==> src/rtl/arbitro_mul_pkg.sv <==
// Shared types and widths for the round-robin circular-multiplier arbiter.
// Latency: none (declarations only).
// Backpressure: not applicable.
package arbitro_mul_pkg;

    localparam int A_W = 2;
    localparam int B_W = 4;
    localparam int Y_W = 4;

    typedef enum logic [1:0] {
        IDLE,
        EXEC,
        RESP
    } estado_t;

    typedef struct packed {
        logic z;
        logic n;
        logic c;
        logic v;
    } flags_t;

endpackage

==> src/rtl/multiplicador_circular.sv <==
// Circular (mod 2^Y_W) multiply of a 2-bit A by a 4-bit B with Z/N/C/V flags.
// Latency: purely combinational.
// Backpressure: none; output follows inputs.
//
// Ports:
//   a     : operand A (unsigned for Y/C, two's complement for V)
//   b     : operand B (unsigned for Y/C, two's complement for V)
//   y     : low Y_W bits of the product (wraps around)
//   flags : z = y is zero, n = y msb, c = unsigned product lost bits,
//           v = signed product does not fit in Y_W bits
module multiplicador_circular
    import arbitro_mul_pkg::*;
(
    input  logic [A_W-1:0] a,
    input  logic [B_W-1:0] b,
    output logic [Y_W-1:0] y,
    output flags_t         flags
);

    localparam int P_W = A_W + B_W;

    logic [P_W-1:0]        prod_u;
    logic signed [P_W-1:0] prod_s;

    always_comb begin
        prod_u = P_W'(a) * P_W'(b);
        prod_s = $signed({{B_W{a[A_W-1]}}, a}) * $signed({{A_W{b[B_W-1]}}, b});
        y      = prod_u[Y_W-1:0];
        flags.z = (prod_u[Y_W-1:0] == '0);
        flags.n = prod_u[Y_W-1];
        flags.c = |prod_u[P_W-1:Y_W];
        // Signed overflow: the full product differs from the sign extension of its low bits.
        flags.v = (prod_s != {{(P_W-Y_W){prod_s[Y_W-1]}}, prod_s[Y_W-1:0]});
    end

endmodule

==> src/rtl/arbitro_multiplicador_circular.sv <==
// Round-robin arbiter sharing one circular multiplier among NUM_REQ requesters.
// Latency: grant at edge T, registered result valid after edge T+1; 3 cycles per op.
// Backpressure: response held stable until resp_ready; no grants while busy.
//
// Ports:
//   clk, rst_n        : clock (rising) and async active-low reset
//   req_valid/a/b     : per-requester request and operands
//   req_ready         : one-hot (or zero) grant, only in IDLE
//   resp_valid/id/y/flags, resp_ready : held response handshake
//   busy              : operation in flight (EXEC or RESP)
//   ops_count         : completed operations, saturating
module arbitro_multiplicador_circular
    import arbitro_mul_pkg::*;
#(
    parameter  int NUM_REQ = 4,
    localparam int ID_W    = $clog2(NUM_REQ),
    parameter  int CNT_W   = 16
) (
    input  logic                         clk,
    input  logic                         rst_n,
    input  logic [NUM_REQ-1:0]           req_valid,
    input  logic [NUM_REQ-1:0][A_W-1:0]  req_a,
    input  logic [NUM_REQ-1:0][B_W-1:0]  req_b,
    output logic [NUM_REQ-1:0]           req_ready,
    output logic                         resp_valid,
    output logic [ID_W-1:0]              resp_id,
    output logic [Y_W-1:0]               resp_y,
    output flags_t                       resp_flags,
    input  logic                         resp_ready,
    output logic                         busy,
    output logic [CNT_W-1:0]             ops_count
);

    estado_t         state;
    logic [ID_W-1:0] rr_ptr;
    logic [ID_W-1:0] id_q;
    logic [A_W-1:0]  a_q;
    logic [B_W-1:0]  b_q;

    logic [Y_W-1:0]  mul_y;
    flags_t          mul_flags;

    logic            grant_vld;
    logic [ID_W-1:0] grant_idx;
    logic [ID_W-1:0] cand;
    int              idx;

    multiplicador_circular u_mul (
        .a     (a_q),
        .b     (b_q),
        .y     (mul_y),
        .flags (mul_flags)
    );

    // Scan from rr_ptr upward with wrap; iterating backwards lets the
    // closest valid requester to rr_ptr be the last (winning) assignment.
    always_comb begin
        grant_vld = 1'b0;
        grant_idx = '0;
        cand      = '0;
        idx       = 0;
        for (int k = NUM_REQ - 1; k >= 0; k--) begin
            idx = int'(rr_ptr) + k;
            if (idx >= NUM_REQ) begin
                idx = idx - NUM_REQ;
            end
            cand = ID_W'(idx);
            if (req_valid[cand]) begin
                grant_vld = 1'b1;
                grant_idx = cand;
            end
        end
    end

    // Gated by rst_n so no grant is advertised while reset is held.
    always_comb begin
        req_ready = '0;
        if (rst_n && (state == IDLE) && grant_vld) begin
            req_ready[grant_idx] = 1'b1;
        end
    end

    assign busy = (state != IDLE);

    always_ff @(posedge clk or negedge rst_n) begin
        if (!rst_n) begin
            state      <= IDLE;
            rr_ptr     <= '0;
            id_q       <= '0;
            a_q        <= '0;
            b_q        <= '0;
            resp_valid <= 1'b0;
            resp_id    <= '0;
            resp_y     <= '0;
            resp_flags <= '0;
            ops_count  <= '0;
        end else begin
            case (state)
                IDLE: begin
                    if (grant_vld) begin
                        a_q   <= req_a[grant_idx];
                        b_q   <= req_b[grant_idx];
                        id_q  <= grant_idx;
                        state <= EXEC;
                    end
                end
                EXEC: begin
                    resp_y     <= mul_y;
                    resp_flags <= mul_flags;
                    resp_id    <= id_q;
                    resp_valid <= 1'b1;
                    state      <= RESP;
                end
                RESP: begin
                    if (resp_ready) begin
                        resp_valid <= 1'b0;
                        // Explicit wrap keeps non-power-of-two NUM_REQ in range.
                        rr_ptr <= (id_q == ID_W'(NUM_REQ - 1)) ? '0 : id_q + 1'b1;
                        if (ops_count != '1) begin
                            ops_count <= ops_count + 1'b1;
                        end
                        state <= IDLE;
                    end
                end
                default: state <= IDLE;
            endcase
        end
    end

endmodule

==> config.mk <==
export PLATFORM = asap7
export DESIGN_NAME = arbitro_multiplicador_circular
export DESIGN_NICKNAME = d
export VERILOG_FILES = /design/src/rtl/arbitro_mul_pkg.sv /design/src/rtl/multiplicador_circular.sv /design/src/rtl/arbitro_multiplicador_circular.sv
export SDC_FILE = /design/constraint.sdc
export NUM_CORES = 1
export LEC_CHECK = 0
export BUFFER_PORTS_ARGS = -buffer_cell BUFx2_ASAP7_75t_R
export CAP_MARGIN = 20
export CORE_MARGIN = 1
export CORE_UTILIZATION = 50
export CORNER = BC
export DETAILED_ROUTE_END_ITERATION = 7
export GPL_TIMING_DRIVEN = 0
export PLACE_DENSITY_LB_ADDON = 0.08
export SLEW_MARGIN = 20
export SYNTH_ARGS = -nofsm -noshare
export SYNTH_HDL_FRONTEND = slang
export SYNTH_SLANG_ARGS = --single-unit
==> constraint.sdc <==
# times in ps, capacitances in fF
create_clock -name clk -period 550 [get_ports clk]
set_input_delay 0 -clock clk [delete_from_list [all_inputs] [get_ports clk]]
set_output_delay 0 -clock clk [all_outputs]
set_load 1 [all_outputs]
# == Word level (Yosys, flattened, before mapping) ==
# Index checks and enable logic that the tools add are counted.
# op_classes
addsub,9
mul,2
n_div,0
n_lt_le_gt_ge,10
eq_ne,7
n_shift,0
muxes,33
bitwise,0
n_reduce_logical,13
# ops
cell,count
$mux W2,12
$add A16 B1 Y16 const B,1
$ne A16 B16 Y1 const B,1
$lt A2 B3 Y1 const B,5
$mul A2 B4 Y6,2
$mux W1,10
$ge A3 B3 Y1 const B,3
$bmux W1 S2,4
$bmux W4 S2,1
$mux W4,2
$reduce_and A2 Y1,4
$sub A2 B1 Y2 const B,4
$add A2 B2 Y3 const B,2
$pmux W2 S3,1
$bmux W2 S2,1
$eq A2 B2 Y1 const B,2
$logic_not A4 Y1,1
$ne A2 B2 Y1 const B,2
$reduce_bool A2 Y1,2
$add A2 B1 Y3 const B,1
$ge A2 B3 Y1 const B,1
$logic_and A1 B1 Y1,3
$reduce_and A3 Y1,1
$add A2 B1 Y2 const B,1
other kinds (7),7
# word_totals
regBits,39
latch_bits,0
ram_bits,0
mem_bits_ro,0
input_bits,31
out_inout_bits,32
memories,0

# == Depth between registers and ports, before layout ==
# Gate-level depths: netlist (run 1).
# depth
word_depth,14
depth_mapped,7
ltp_nobuf,5

# == Modules after synthesis ==
# A second synthesis (run 1) with hierarchy kept.
# unflattened
cells_unflattened,259
area_unflattened_um2,35.692
# by_module_without_submodules
mod,instances,cells_per_inst,area_per_inst_um2,seq_area_each_um2
arbitro_multiplicador_circular,1,232,32.688,14.784
multiplicador_circular,1,27,3.003,0.000

# == Worst setup path after synthesis (run 1) ==
# Ideal clock, no wire load.
# synth_path
path_type,register to register
from,register ops_count[1]
to,register ops_count[3]
setup_time_ps,14.7
arrival_time_ps,205.5
setup_slack_ps,329.9
stages_incl_launch_ff,7
period_less_slack_ps,220.1
path_cell_list,DFFASRHQNx1 OR4x1 OR5x2 OAI21x1 BUFx4f OR4x1 XNOR2x2
# synth_between
elab_chain_len,2
word_cells_on_any_way,3
cone_classes,add/sub (1); eq/ne (1); reduce/logical (1)
# synth_lines
item,line_no,rtl
start: declaration,arbitro_multiplicador_circular.sv:31,output logic [CNT_W-1:0] ops_count
start signal: assignment,arbitro_multiplicador_circular.sv:120,ops_count <= ops_count + 1'b1;
"parallel branches: the longest is 2 deep, another holds $add A16 B1 Y16",--,
# Parallel ways; which one is timed is not known.
# A chain may end at the register's enable or synchronous reset.

# == Worst setup path in the final report (run 1) ==
# layout_path
from,register ops_count[1]
to,register ops_count[9]
# Same word-level chain as after synthesis.

==> metrics.csv, run 1 <==
stage;metric;value;unit
sta;post-route setup slack;312.3;ps
sta;Hold Violations, Final;0;
sta;final critical-path share of the clock period;43.22;%
pwr;leakage power total;21.41;nW
critical_path;Setup crit start kind;register;
critical_path;worst setup path category;register to register;
placement;total placed cells including tap cells;397;
routing;detailed-routing iteration count for the pre-antenna-repair pass;2;
clock_network;Gates resized, CTS repair;0;
global_routing;vias in the first global route;2530;
layout;number of nets in the layout;403;
synthesis;dominant cell by count in the synthesized netlist;DFFASRHQNx1_ASAP7_75t_R;
routing;count of routing violations after the opening detailed-route iteration;72;
routing;post-detailed-route DRC marker count;0;
sta;Max Clk Rate;4207;MHz
synthesis;top cells by count, synth;DFFASRHQNx1_ASAP7_75t_R, INVx1_ASAP7_75t_R, AO21x1_ASAP7_75t_R;
layout;area added between synthesis and finish;31.07;%
placement;pre-CTS setup slack;318.7;ps
layout;share of layout cells above drive strength 1;43.97;%
sta;final setup violation count;0;
synthesis;count of yosys warnings during synthesis;1;
placement;quantity of I/O buffers inserted on ports;62;
routing;Post-Route WL;637;µm
worst_hold_path;kind of path behind the tightest hold check;primary input to register;
floorplanning;Die Area;103.2;µm²
floorplanning;floorplan die width;10.16;µm
synthesis;register bit count reported by yosys;38;
synthesis;synth top area cells;DFFASRHQNx1_ASAP7_75t_R, XNOR2x2_ASAP7_75t_R, AO21x1_ASAP7_75t_R;
critical_path;data arrival time of the critical path;266;ps
critical_path;required time reported for the critical path endpoint;578;ps
sta;Worst Tran Pin Value;127.4;ps
floorplanning;FP Rows;29;
synthesis;most instantiated flip-flop cell in the synthesis netlist;DFFASRHQNx1_ASAP7_75t_R;
sta;total negative setup slack;0;ps
global_routing;total gr overflow;0;
clock_network;Num Clock Sinks;38;
clock_network;CTS Buf Count;5;
sta;Setup Skew;4.308;ps
critical_path;largest fanout of any net on the critical path;10;
sta;clock period minus worst slack;237.7;ps
floorplanning;die boundary height;10.16;µm
layout;antenna cell count;0;
clock_network;Clk pin slew, worst setup/hold paths;31;ps
status;outcome;finished clean;
clock_network;Clk Latency, worst-skew pair;40;ps
pwr;power density cells;12610;mW/mm²
global_routing;gr usage total;8.038;%
global_routing;pin count of the biggest net entering global routing;39;
synthesis;synthesized cell area;33.27;µm²
pwr;IR Drop Worst-Case VDD;3105;µV
synthesis;Synth area leader;DFFASRHQNx1_ASAP7_75t_R;
routing;Via density;6.058;
floorplanning;I/O Pins;63;
placement;Routability Congestion;0.5330;
synthesis;Synth top area share;43.30;%
run;max-cap violation count;0;
routing;per-cell routed wire length;1.478;µm
critical_path;critical path capture point type;register;
clock_network;cell chosen for the clock root;BUFx2_ASAP7_75t_R;
synthesis;sequential-to-total area share from yosys stat;43.30;%
synthesis;average cell area after synthesis;0.1386;µm²
critical_path;Register-to-Register Path Depth;6;
sta;RSZ-0062 raised after global routing;no;
clock_network;H-Tree Level Count;2;
synthesis;Synth Instances;240;
sta;worst max-slew margin expressed relative to the limit;60.19;%
layout;non-filler cells in the finished layout;431;
synthesis;post-synthesis cell type count;27;
worst_hold_path;Hold Path Cell Cnt;4;
routing;post-detailed-route count of antenna-violating nets;0;
clock_network;clk buf depth;2;
synthesis;Async S/R FF share, synth;100.0;%
floorplanning;initial standard-cell utilization of the core;52.46;%
global_routing;wire length of the first global-routing pass;1076;µm
floorplanning;Placeable Area;63.42;µm²
sta;pins over their slew limit;0;
placement;Final HPWL DP;474.2;µm
routing;total via count in the routed design;2611;
clock_network;clock tree from TritonCTS;done;
logic make-up after synthesis:
kind of cell | count (synthesis) | synth area share (%)
buffers and inverters | 48 | 7.756
AO/OA/AOI/OAI | 69 | 22.92
other | 1 | 0.1315
XOR/XNOR | 14 | 6.792
flip-flops | 38 | 43.30
AND/OR/NAND/NOR | 70 | 19.11
power by group:
group	switching, mW	internal, mW
combinational	0.145	0.166
sequential	0.0310	0.152
clock	0.0387	0.0160
total	0.215	0.335
metal layers:
layer	GRT usage, %	up-vias	wire, µm
M7	0	-	0
M6	0	0	0
M5	3.065	0	31
M4	3.989	33	72
M3	15.26	145	289
M2	17.34	1388	244
M1	-	1045	-
path summary, 6_finish.rpt:
kind	from	to	slack, ps
max in group asynchronous	rst_n	state[1]	512
setup reg to reg	ops_count[1]	ops_count[9]	312
setup / recovery	ops_count[1]	ops_count[9]	312
hold / removal	req_b[0]	b_q[0]	3
min in group asynchronous	rst_n	resp_y[1]	5
hold reg to reg	resp_flags[0]	resp_flags[0]	39
registers in the layout (all words and copies together), names as in the netlist:
name / cells
ops_count: 16
b_q: 4
resp_y: 4
resp_flags: 3
a_q: 2
id_q: 2
resp_id: 2
rr_ptr: 2
state: 2
resp_valid: 1
cell usage in the layout (no fill, tap or decap), types with 11 or more instances in the layout:
cell | Yosys | layout
OA211x2_ASAP7_75t_R | 14 | 14
OR3x1_ASAP7_75t_R | 12 | 12
NAND2x1_ASAP7_75t_R | 13 | 13
XNOR2x2_ASAP7_75t_R | 13 | 13
OA21x2_ASAP7_75t_R | 11 | 11
INVx1_ASAP7_75t_R | 33 | 33
NOR2x1_ASAP7_75t_R | 16 | 16
BUFx2_ASAP7_75t_R | 14 | 107
DFFASRHQNx1_ASAP7_75t_R | 38 | 38
TIEHIx1_ASAP7_75t_R | 1 | 38
AO21x1_ASAP7_75t_R | 23 | 23
what timing repair did:
action | 4_1_cts | 5_1_grt
hold buffers | 23 | 3
setup buffers | 0 | 0
hold endpoints to repair | 47 | 3
setup endpoints to repair | 0 | 0
metrics by stage:
stage	power (mW)	utilization [%]	hold WS, ps	cell area, µm²
detailed placement	0.4809	64.80	19.45	41.10
global placement	0.4776	64.80	19.60	41.10
floorplan	0.4228	-	-16.90	34.89
global route	0.5711	68.76	0.7869	43.61
finish	0.5498	68.76	2.588	43.61
CTS	0.5506	68.41	0.07113	43.39
worst max-delay path: stages, from the launching register on:
cell and delay [ps]:
DFFASRHQNx1_ASAP7_75t_R 59, OR4x1_ASAP7_75t_R 39, OR5x2_ASAP7_75t_R 50, OAI21x1_ASAP7_75t_R 17, BUFx4f_ASAP7_75t_R 21, OR3x1_ASAP7_75t_R 16
XNOR2x2_ASAP7_75t_R 21
cell type report:
| cell class | instances | area [µm²] |
|---|---|---|
| repair buffers | 88 | 6.415 |
| fillers | 366 | 19.81 |
| tie cells | 38 | 1.662 |
| clock inverters | 3 | 0.2479 |
| clock buffers | 5 | 0.3645 |
| flip-flops and latches | 38 | 14.41 |
| well taps | 58 | 1.691 |
| plain buffers | 15 | 1.137 |
| inverters | 33 | 1.443 |
| multi-input cells | 153 | 16.24 |
Power figures use the tool's default switching activity.
==> inputs of run 2 (changes only) <==
==> constraint.sdc (replaced) <==
# times in ps, capacitances in fF
create_clock -name clk -period 240 [get_ports clk]
set_input_delay 0 -clock clk [delete_from_list [all_inputs] [get_ports clk]]
set_output_delay 0 -clock clk [all_outputs]
set_load 1 [all_outputs]
==> metrics.csv, run 2 (synthesized netlist as in run 1, its figures left out) <==
stage;metric;value;unit;change
clock_network;Gates resized, CTS repair;0;;unchanged
sta;Setup Skew;4.316;ps;+0.008400 ps
layout;area of the multi-input gates;16.24;µm²;unchanged
layout;antenna cell count;0;;unchanged
placement;area of placed instances;41.10;µm²;unchanged
routing;detailed-routing iteration count for the pre-antenna-repair pass;3;;+1
global_routing;gr usage total;8.038;%;unchanged
placement;quantity of I/O buffers inserted on ports;62;;unchanged
pwr;net switching power;0.4956;mW;+130%
sta;clock period minus worst slack;234.7;ps;-2.988 ps
layout;biggest regs;ops_count x16, b_q x4, resp_y x4;;
run;max-cap violation count;0;;unchanged
clock_network;Clk pin slew, worst setup/hold paths;31;ps;about the same
layout;Final Core Density;69.17;%;+0.41 points
clock_network;clock tree from TritonCTS;done;;
placement;Final HPWL DP;474.2;µm;unchanged
global_routing;total gr overflow;0;;unchanged
floorplanning;Die Area;103.2;µm²;unchanged
pwr;sequential share of power;32.7;%;-0.6 points
routing;per-cell routed wire length;1.475;µm;-0.22%
routing;Routed M2 length;241;µm;-1.2%
global_routing;M3 Resource Use GR;15.26;%;unchanged
routing;post-detailed-route DRC marker count;0;;unchanged
pwr;leakage power total;21.60;nW;+0.91%
floorplanning;Placeable Area;63.42;µm²;unchanged
routing;Post-Route WL;640;µm;+0.47%
sta;Hold Violations, Final;0;;unchanged
layout;non-filler cells in the finished layout;434;;+0.70%
worst_hold_path;kind of path behind the tightest hold check;primary input to register;;
clock_network;clk buf depth;2;;unchanged
floorplanning;FP Rows;29;;unchanged
routing;total via count in the routed design;2624;;+0.50%
pwr;combinational share of power;57.4;%;+0.7 points
pwr;IR Drop Worst-Case VDD;7134;µV;+130%
critical_path;cells traversed along the worst timing path;OR4x1 -> OR5x2 -> OAI21x1 -> BUFx4f -> OR3x1 -> XNOR2x2;;
critical_path;worst setup path category;register to register;;
global_routing;busiest layer in global routing;M2;;
pwr;power density cells;29040;mW/mm²;+130%
critical_path;FF-to-FF setup slack;5;ps;-307 ps
clock_network;Num Clock Sinks;38;;unchanged
sta;final critical-path share of the clock period;97.79;%;+55 points
layout;register with the highest flop count;ops_count;;
sta;final setup violation count;0;;unchanged
critical_path;Setup crit start kind;register;;
clock_network;Clk Latency, worst-skew pair;40;ps;about the same
layout;most common library cell in the layout ignoring fill and taps;BUFx2_ASAP7_75t_R;;
global_routing;wire length of the first global-routing pass;1076;µm;unchanged
routing;Via density;6.046;;-0.20%
clock_network;H-Tree Level Count;2;;unchanged
placement;Routability Congestion;0.5330;;unchanged
layout;leading cell types in the layout, fill and taps excluded;BUFx2_ASAP7_75t_R, DFFASRHQNx1_ASAP7_75t_R, TIEHIx1_ASAP7_75t_R;;
layout;area added between synthesis and finish;31.86;%;
sta;RSZ-0062 raised after global routing;no;;
critical_path;Slowest-stage cell, CP;DFFASRHQNx1_ASAP7_75t_R;;
status;outcome;finished clean;;
layout;final standard cell area without fillers;43.87;µm²;+0.60%
sta;worst max-slew margin expressed relative to the limit;60.18;%;about the same
pwr;internal portion of total power;0.7786;mW;+130%
routing;post-detailed-route count of antenna-violating nets;0;;unchanged
critical_path;required time reported for the critical path endpoint;268;ps;-310 ps
layout;share of layout cells above drive strength 1;44.41;%;+0.45 points
clock_network;cell chosen for the clock root;BUFx2_ASAP7_75t_R;;
routing;count of routing violations after the opening detailed-route iteration;60;;-17%
critical_path;data arrival time of the critical path;263;ps;-3 ps
pwr;portion of total power attributed to the clock network;9.9;%;about the same
floorplanning;initial standard-cell utilization of the core;52.46;%;unchanged
floorplanning;die boundary height;10.16;µm;unchanged
placement;total placed cells including tap cells;397;;unchanged
layout;number of nets in the layout;406;;+0.74%
critical_path;worst stage delay on the critical path;57;ps;-2 ps
routing;M4 wire length;77;µm;+6.9%
sta;pins over their slew limit;0;;unchanged
sta;Max Clk Rate;4261;MHz;+1.3%
routing;DR WL M3;289;µm;unchanged
pwr;Pwr Total;1.274;mW;+130%
layout;max reg flops;16;;unchanged
critical_path;largest fanout of any net on the critical path;10;;unchanged
floorplanning;floorplan die width;10.16;µm;unchanged
pwr;sw frac;38.89;%;-0.22 points
global_routing;vias in the first global route;2530;;unchanged
layout;total of fill cells in the finished design;365;;-0.27%
clock_network;CTS Buf Count;5;;unchanged
floorplanning;I/O Pins;63;;unchanged
sta;total negative setup slack;0;ps;unchanged
global_routing;global-route M2 utilization;17.34;%;unchanged
global_routing;pin count of the biggest net entering global routing;39;;unchanged
sta;Worst Tran Pin Value;127.4;ps;+0.03912 ps
layout;sequential cell area;14.41;µm²;unchanged
global_routing;GR M4 Demand/Resource;3.989;%;unchanged
critical_path;critical path capture point type;register;;
[run 2: power groups by stage]
stage / registers [mW] / clock network [mW] / logic [mW]
floorplan: 0.417 / 0 / 0.552
finish: 0.417 / 0.126 / 0.732
global placement: 0.425 / 0 / 0.669
global route: 0.423 / 0.134 / 0.766
CTS: 0.419 / 0.127 / 0.715
detailed placement: 0.427 / 0 / 0.675
[run 2: routing by layer]
layer | vias up | part of all wire [%]
M1 | 1051 | -
M2 | 1384 | 38
M3 | 156 | 45
M4 | 33 | 12
M5 | 0 | 4.8
M6 | 0 | 0
M7 | - | 0
[run 2: timing repair]
item	4_1_cts	5_1_grt
endpoints found under the hold margin	47	3
setup buffers	0	3
endpoints found under the setup margin	0	5
hold buffers	23	3
[run 2: final timing paths]
check,cells after the start,from,endpoint
worst max-delay path,6,ops_count[1],ops_count[9]
worst min-delay path,4,req_a[0],a_q[0]
worst max register to register,6,ops_count[1],ops_count[9]
worst min register to register,1,resp_y[0],resp_y[0]
max in group asynchronous,3,rst_n,state[1]
min in group asynchronous,3,rst_n,resp_flags[3]
[run 2: final cells by class]
cell class,instances,area share (%)
Multi-Input combinational cell,153,37.02
Sequential cell,38,32.83
Timing Repair Buffer,91,15.22
Tap cell,58,3.855
Tie cell,38,3.789
Inverter,33,3.290
Buffer,15,2.592
Clock buffer,5,0.8308
Clock inverter,3,0.5650
[run 2: worst max-delay path, delay by kind of cell (launching register included)]
| kind | cells | cell delay [ps] |
|---|---|---|
| XOR/XNOR | 1 | 21 |
| AND/OR/NAND/NOR | 3 | 105 |
| buffers and inverters | 1 | 21 |
| flip-flops | 1 | 57 |
| AO/OA/AOI/OAI | 1 | 17 |
[run 2: metrics by stage]
stage	setup WS (ps)	hold slack (ps)
3_5_place_dp	8.719	19.45
3_3_place_gp	9.154	19.60
4_1_cts	4.830	0.07113
2_1_floorplan	19.87	-16.90
6_report	5.297	2.319
5_1_grt	2.044	0.7869
==> inputs of run 3 (changes only) <==
--- a/config.mk
+++ b/config.mk
@@ -5,6 +5,7 @@
 export SDC_FILE = /design/constraint.sdc
 export NUM_CORES = 1
 export LEC_CHECK = 0
+export ABC_AREA = 1
 export BUFFER_PORTS_ARGS = -buffer_cell BUFx2_ASAP7_75t_R
 export CAP_MARGIN = 20
 export CORE_MARGIN = 1
==> metrics.csv, run 3 <==
stage;metric;value;unit;change
status;outcome;finished with violations;;
status;violated checks;negative setup slack;;
sta;final critical-path share of the clock period;105.8;%;+8.0 points
layout;max reg flops;16;;unchanged
sta;Hold Violations, Final;0;;unchanged
placement;Final HPWL DP;581.2;µm;+23%
layout;number of nets in the layout;522;;+29%
sta;clock period minus worst slack;253.8;ps;+19.13 ps
synthesis;count of yosys warnings during synthesis;1;;unchanged
pwr;Pwr Total;2.022;mW;+59%
floorplanning;Die Area;124.7;µm²;+21%
synthesis;synthesized cell area;42.02;µm²;+26%
layout;register with the highest flop count;ops_count;;
global_routing;vias in the first global route;3130;;+24%
sta;Setup Skew;2.925;ps;-1.391 ps
layout;share of layout cells above drive strength 1;42.16;%;-2.3 points
placement;area of placed instances;50.08;µm²;+22%
pwr;IR Drop Worst-Case VDD;10470;µV;+47%
global_routing;pin count of the biggest net entering global routing;24;;-38%
clock_network;cell chosen for the clock root;BUFx2_ASAP7_75t_R;;
worst_hold_path;kind of path behind the tightest hold check;primary input to async pin;;
synthesis;register bit count reported by yosys;38;;unchanged
critical_path;cells traversed along the worst timing path;BUFx3 -> INVx4 -> NAND2x2 -> AOI21x1 -> NOR2x1 -> BUFx3 -> OAI21x1 -> NAND2x2 -> NAND2x2 -> BUFx3 -> AND4x1 -> BUFx3;;
critical_path;Setup crit start kind;register;;
sta;Max Clk Rate;3940;MHz;-7.5%
placement;quantity of I/O buffers inserted on ports;62;;unchanged
synthesis;main combinational cell family by area after synthesis;simple AND/OR/NAND/NOR gates;;
critical_path;critical register-to-register path startpoint;rr_ptr[0];;
floorplanning;initial standard-cell utilization of the core;51.68;%;-0.78 points
synthesis;synth top area cells;DFFASRHQNx1_ASAP7_75t_R, OAI21x1_ASAP7_75t_R, NOR2x1_ASAP7_75t_R;;
critical_path;critical path capture point type;output port;;
synthesis;sequential-to-total area share from yosys stat;34.28;%;-9.0 points
critical_path;endpoint of the worst register-to-register path;a_q[0];;
routing;Post-Route WL;825;µm;+29%
synthesis;simple-gate share of the synthesized area;29.67;%;+11 points
synthesis;compound-cell area share of the yosys netlist;21.44;%;-1.5 points
sta;post-route setup slack;-13.83;ps;-19.13 ps
global_routing;total gr overflow;0;;unchanged
pwr;leakage power total;31.88;nW;+48%
routing;Via density;5.758;;-4.8%
sta;worst max-slew margin expressed relative to the limit;76.67;%;+16 points
floorplanning;FP Rows;33;;+14%
placement;total placed cells including tap cells;481;;+21%
critical_path;required time reported for the critical path endpoint;240;ps;-28 ps
critical_path;cell type group with the largest total delay on the critical path;buffers and inverters;;
layout;antenna cell count;0;;unchanged
sta;worst hold slack;2.289;ps;-0.02985 ps
critical_path;crit path buf inv count;5;;+4
routing;detailed-routing iteration count for the pre-antenna-repair pass;4;;+1
floorplanning;I/O Pins;63;;unchanged
layout;biggest regs;ops_count x16, b_q x4, resp_y x4;;
synthesis;Async S/R FF share, synth;100.0;%;unchanged
synthesis;top cells by count, synth;INVx1_ASAP7_75t_R, DFFASRHQNx1_ASAP7_75t_R, NOR2x1_ASAP7_75t_R;;
placement;Routability Congestion;0.5270;;-1.1%
global_routing;wire length of the first global-routing pass;1373;µm;+28%
sta;pins over their slew limit;0;;unchanged
clock_network;Clk pin slew, worst setup/hold paths;24;ps;-7 ps
routing;per-cell routed wire length;1.481;µm;+0.44%
synthesis;Synth area leader;DFFASRHQNx1_ASAP7_75t_R;;
critical_path;cell with the most instances on the worst path;BUFx3_ASAP7_75t_R;;
clock_network;CTS Buf Count;5;;unchanged
routing;count of routing violations after the opening detailed-route iteration;65;;+8.3%
floorplanning;floorplan die width;11.17;µm;+9.9%
synthesis;XOR/XNOR share of the synthesized area;5.448;%;-1.3 points
layout;non-filler cells in the finished layout;557;;+28%
critical_path;worst stage delay on the critical path;53;ps;-4 ps
critical_path;worst setup path category;register to output port;;
synthesis;Synth top area share;34.28;%;-9.0 points
critical_path;Slowest-stage cell, CP;DFFASRHQNx1_ASAP7_75t_R;;
routing;post-detailed-route DRC marker count;0;;unchanged
synthesis;arithmetic-cell share of the synthesized area counting full adders, half adders and majority gates;0;%;unchanged
critical_path;FF-to-FF setup slack;-8;ps;-14 ps
floorplanning;die boundary height;11.17;µm;+9.9%
global_routing;gr usage total;8.448;%;+0.41 points
synthesis;post-synthesis cell type count;34;;+26%
clock_network;clk buf depth;2;;unchanged
synthesis;average cell area after synthesis;0.1330;µm²;-4.1%
critical_path;largest fanout of any net on the critical path;4;;-6
clock_network;Num Clock Sinks;38;;unchanged
synthesis;dominant cell by count in the synthesized netlist;INVx1_ASAP7_75t_R;;
clock_network;Clk Latency, worst-skew pair;38;ps;-2 ps
sta;Worst Tran Pin Value;74.67;ps;-52.75 ps
synthesis;most instantiated flip-flop cell in the synthesis netlist;DFFASRHQNx1_ASAP7_75t_R;;
critical_path;Register-to-Register Path Depth;12;;+6
pwr;power density cells;35740;mW/mm²;+23%
layout;leading cell types in the layout, fill and taps excluded;BUFx2_ASAP7_75t_R, INVx1_ASAP7_75t_R, DFFASRHQNx1_ASAP7_75t_R, TIEHIx1_ASAP7_75t_R, NOR2x1_ASAP7_75t_R;;
floorplanning;Placeable Area;81.31;µm²;+28%
routing;total via count in the routed design;3207;;+22%
synthesis;Synth Instances;316;;+32%
clock_network;H-Tree Level Count;2;;unchanged
sta;total negative setup slack;-93.14;ps;-93.14 ps
routing;post-detailed-route count of antenna-violating nets;0;;unchanged
run;max-cap violation count;0;;unchanged
sta;RSZ-0062 raised after global routing;yes;;
critical_path;data arrival time of the critical path;254;ps;-9 ps
layout;final standard cell area without fillers;56.57;µm²;+29%
sta;final setup violation count;10;;+10
layout;most common library cell in the layout ignoring fill and taps;BUFx2_ASAP7_75t_R;;
layout;area added between synthesis and finish;34.63;%;
clock_network;clock tree from TritonCTS;done;;
==> run 3: report_power, final <==
part / switching [mW] / total, mW / internal, mW
Sequential: 0.0678 / 0.404 / 0.336
Combinational: 0.845 / 1.51 / 0.661
Clock: 0.0729 / 0.112 / 0.0388
Total: 0.985 / 2.02 / 1.04
==> run 3: area by class of cell <==
type / count / area, µm²
Fill cell: 467 / 24.74
Multi-Input combinational cell: 215 / 24.26
Sequential cell: 38 / 14.41
Timing Repair Buffer: 130 / 9.885
Inverter: 50 / 2.304
Tap cell: 66 / 1.925
Tie cell: 38 / 1.662
Buffer: 13 / 1.618
Clock buffer: 7 / 0.5103
==> run 3: tightest hold or removal path: cells and delay by family <==
family | cells | cell delay [ps]
buffers and inverters | 4 | 63
==> run 3: worst max path at each step <==
stage / startpoint / to / slack [ps] / depth (start not counted)
2_1_floorplan: rr_ptr[0] / a_q[0] / 11 / 12
3_3_place_gp: rr_ptr[0] / a_q[1] / -3 / 12
3_5_place_dp: rr_ptr[0] / a_q[0] / -3 / 12
4_1_cts: rr_ptr[0] / req_ready[3] / -17 / 12
5_1_grt: rr_ptr[0] / req_ready[3] / -24 / 12
6_report: rr_ptr[0] / req_ready[3] / -14 / 12
==> run 3: routing by layer <==
layer / vias to the layer above / wire [µm] / GRT usage [%]
M7: - / 0 / 0
M5: 0 / 31 / 2.697
M1: 1308 / - / -
M2: 1714 / 298 / 17.80
M3: 151 / 422 / 17.74
M6: 0 / 0 / 0
M4: 34 / 73 / 2.825
==> run 3: logic make-up (layout without fill, tap and decap cells) <==
kind of cell    Yosys count  in the layout
compound gates           81             81
xor+xnor                 14             14
buf+inv                  63            200
flops                    38             38
other cells               1             38
simple gates            119            120
==> run 3: repair_timing <==
| action | 4_1_cts | 5_1_grt |
|---|---|---|
| gates resized for setup | 12 | 7 |
| pin swaps | 11 | 15 |
| setup buffers | 12 | 10 |
| hold endpoints to repair | 45 | 0 |
| hold buffers | 45 | 0 |
| cloned | 2 | 0 |
| endpoints found under the setup margin | 17 | 19 |
==> run 3: stage by stage <==
step | utilization (%) | worst slack, ps
floorplan | - | 11.45
global placement | 61.59 | -2.613
detailed placement | 61.59 | -3.443
CTS | 68.24 | -16.88
global route | 69.57 | -24.39
finish | 69.57 | -13.83
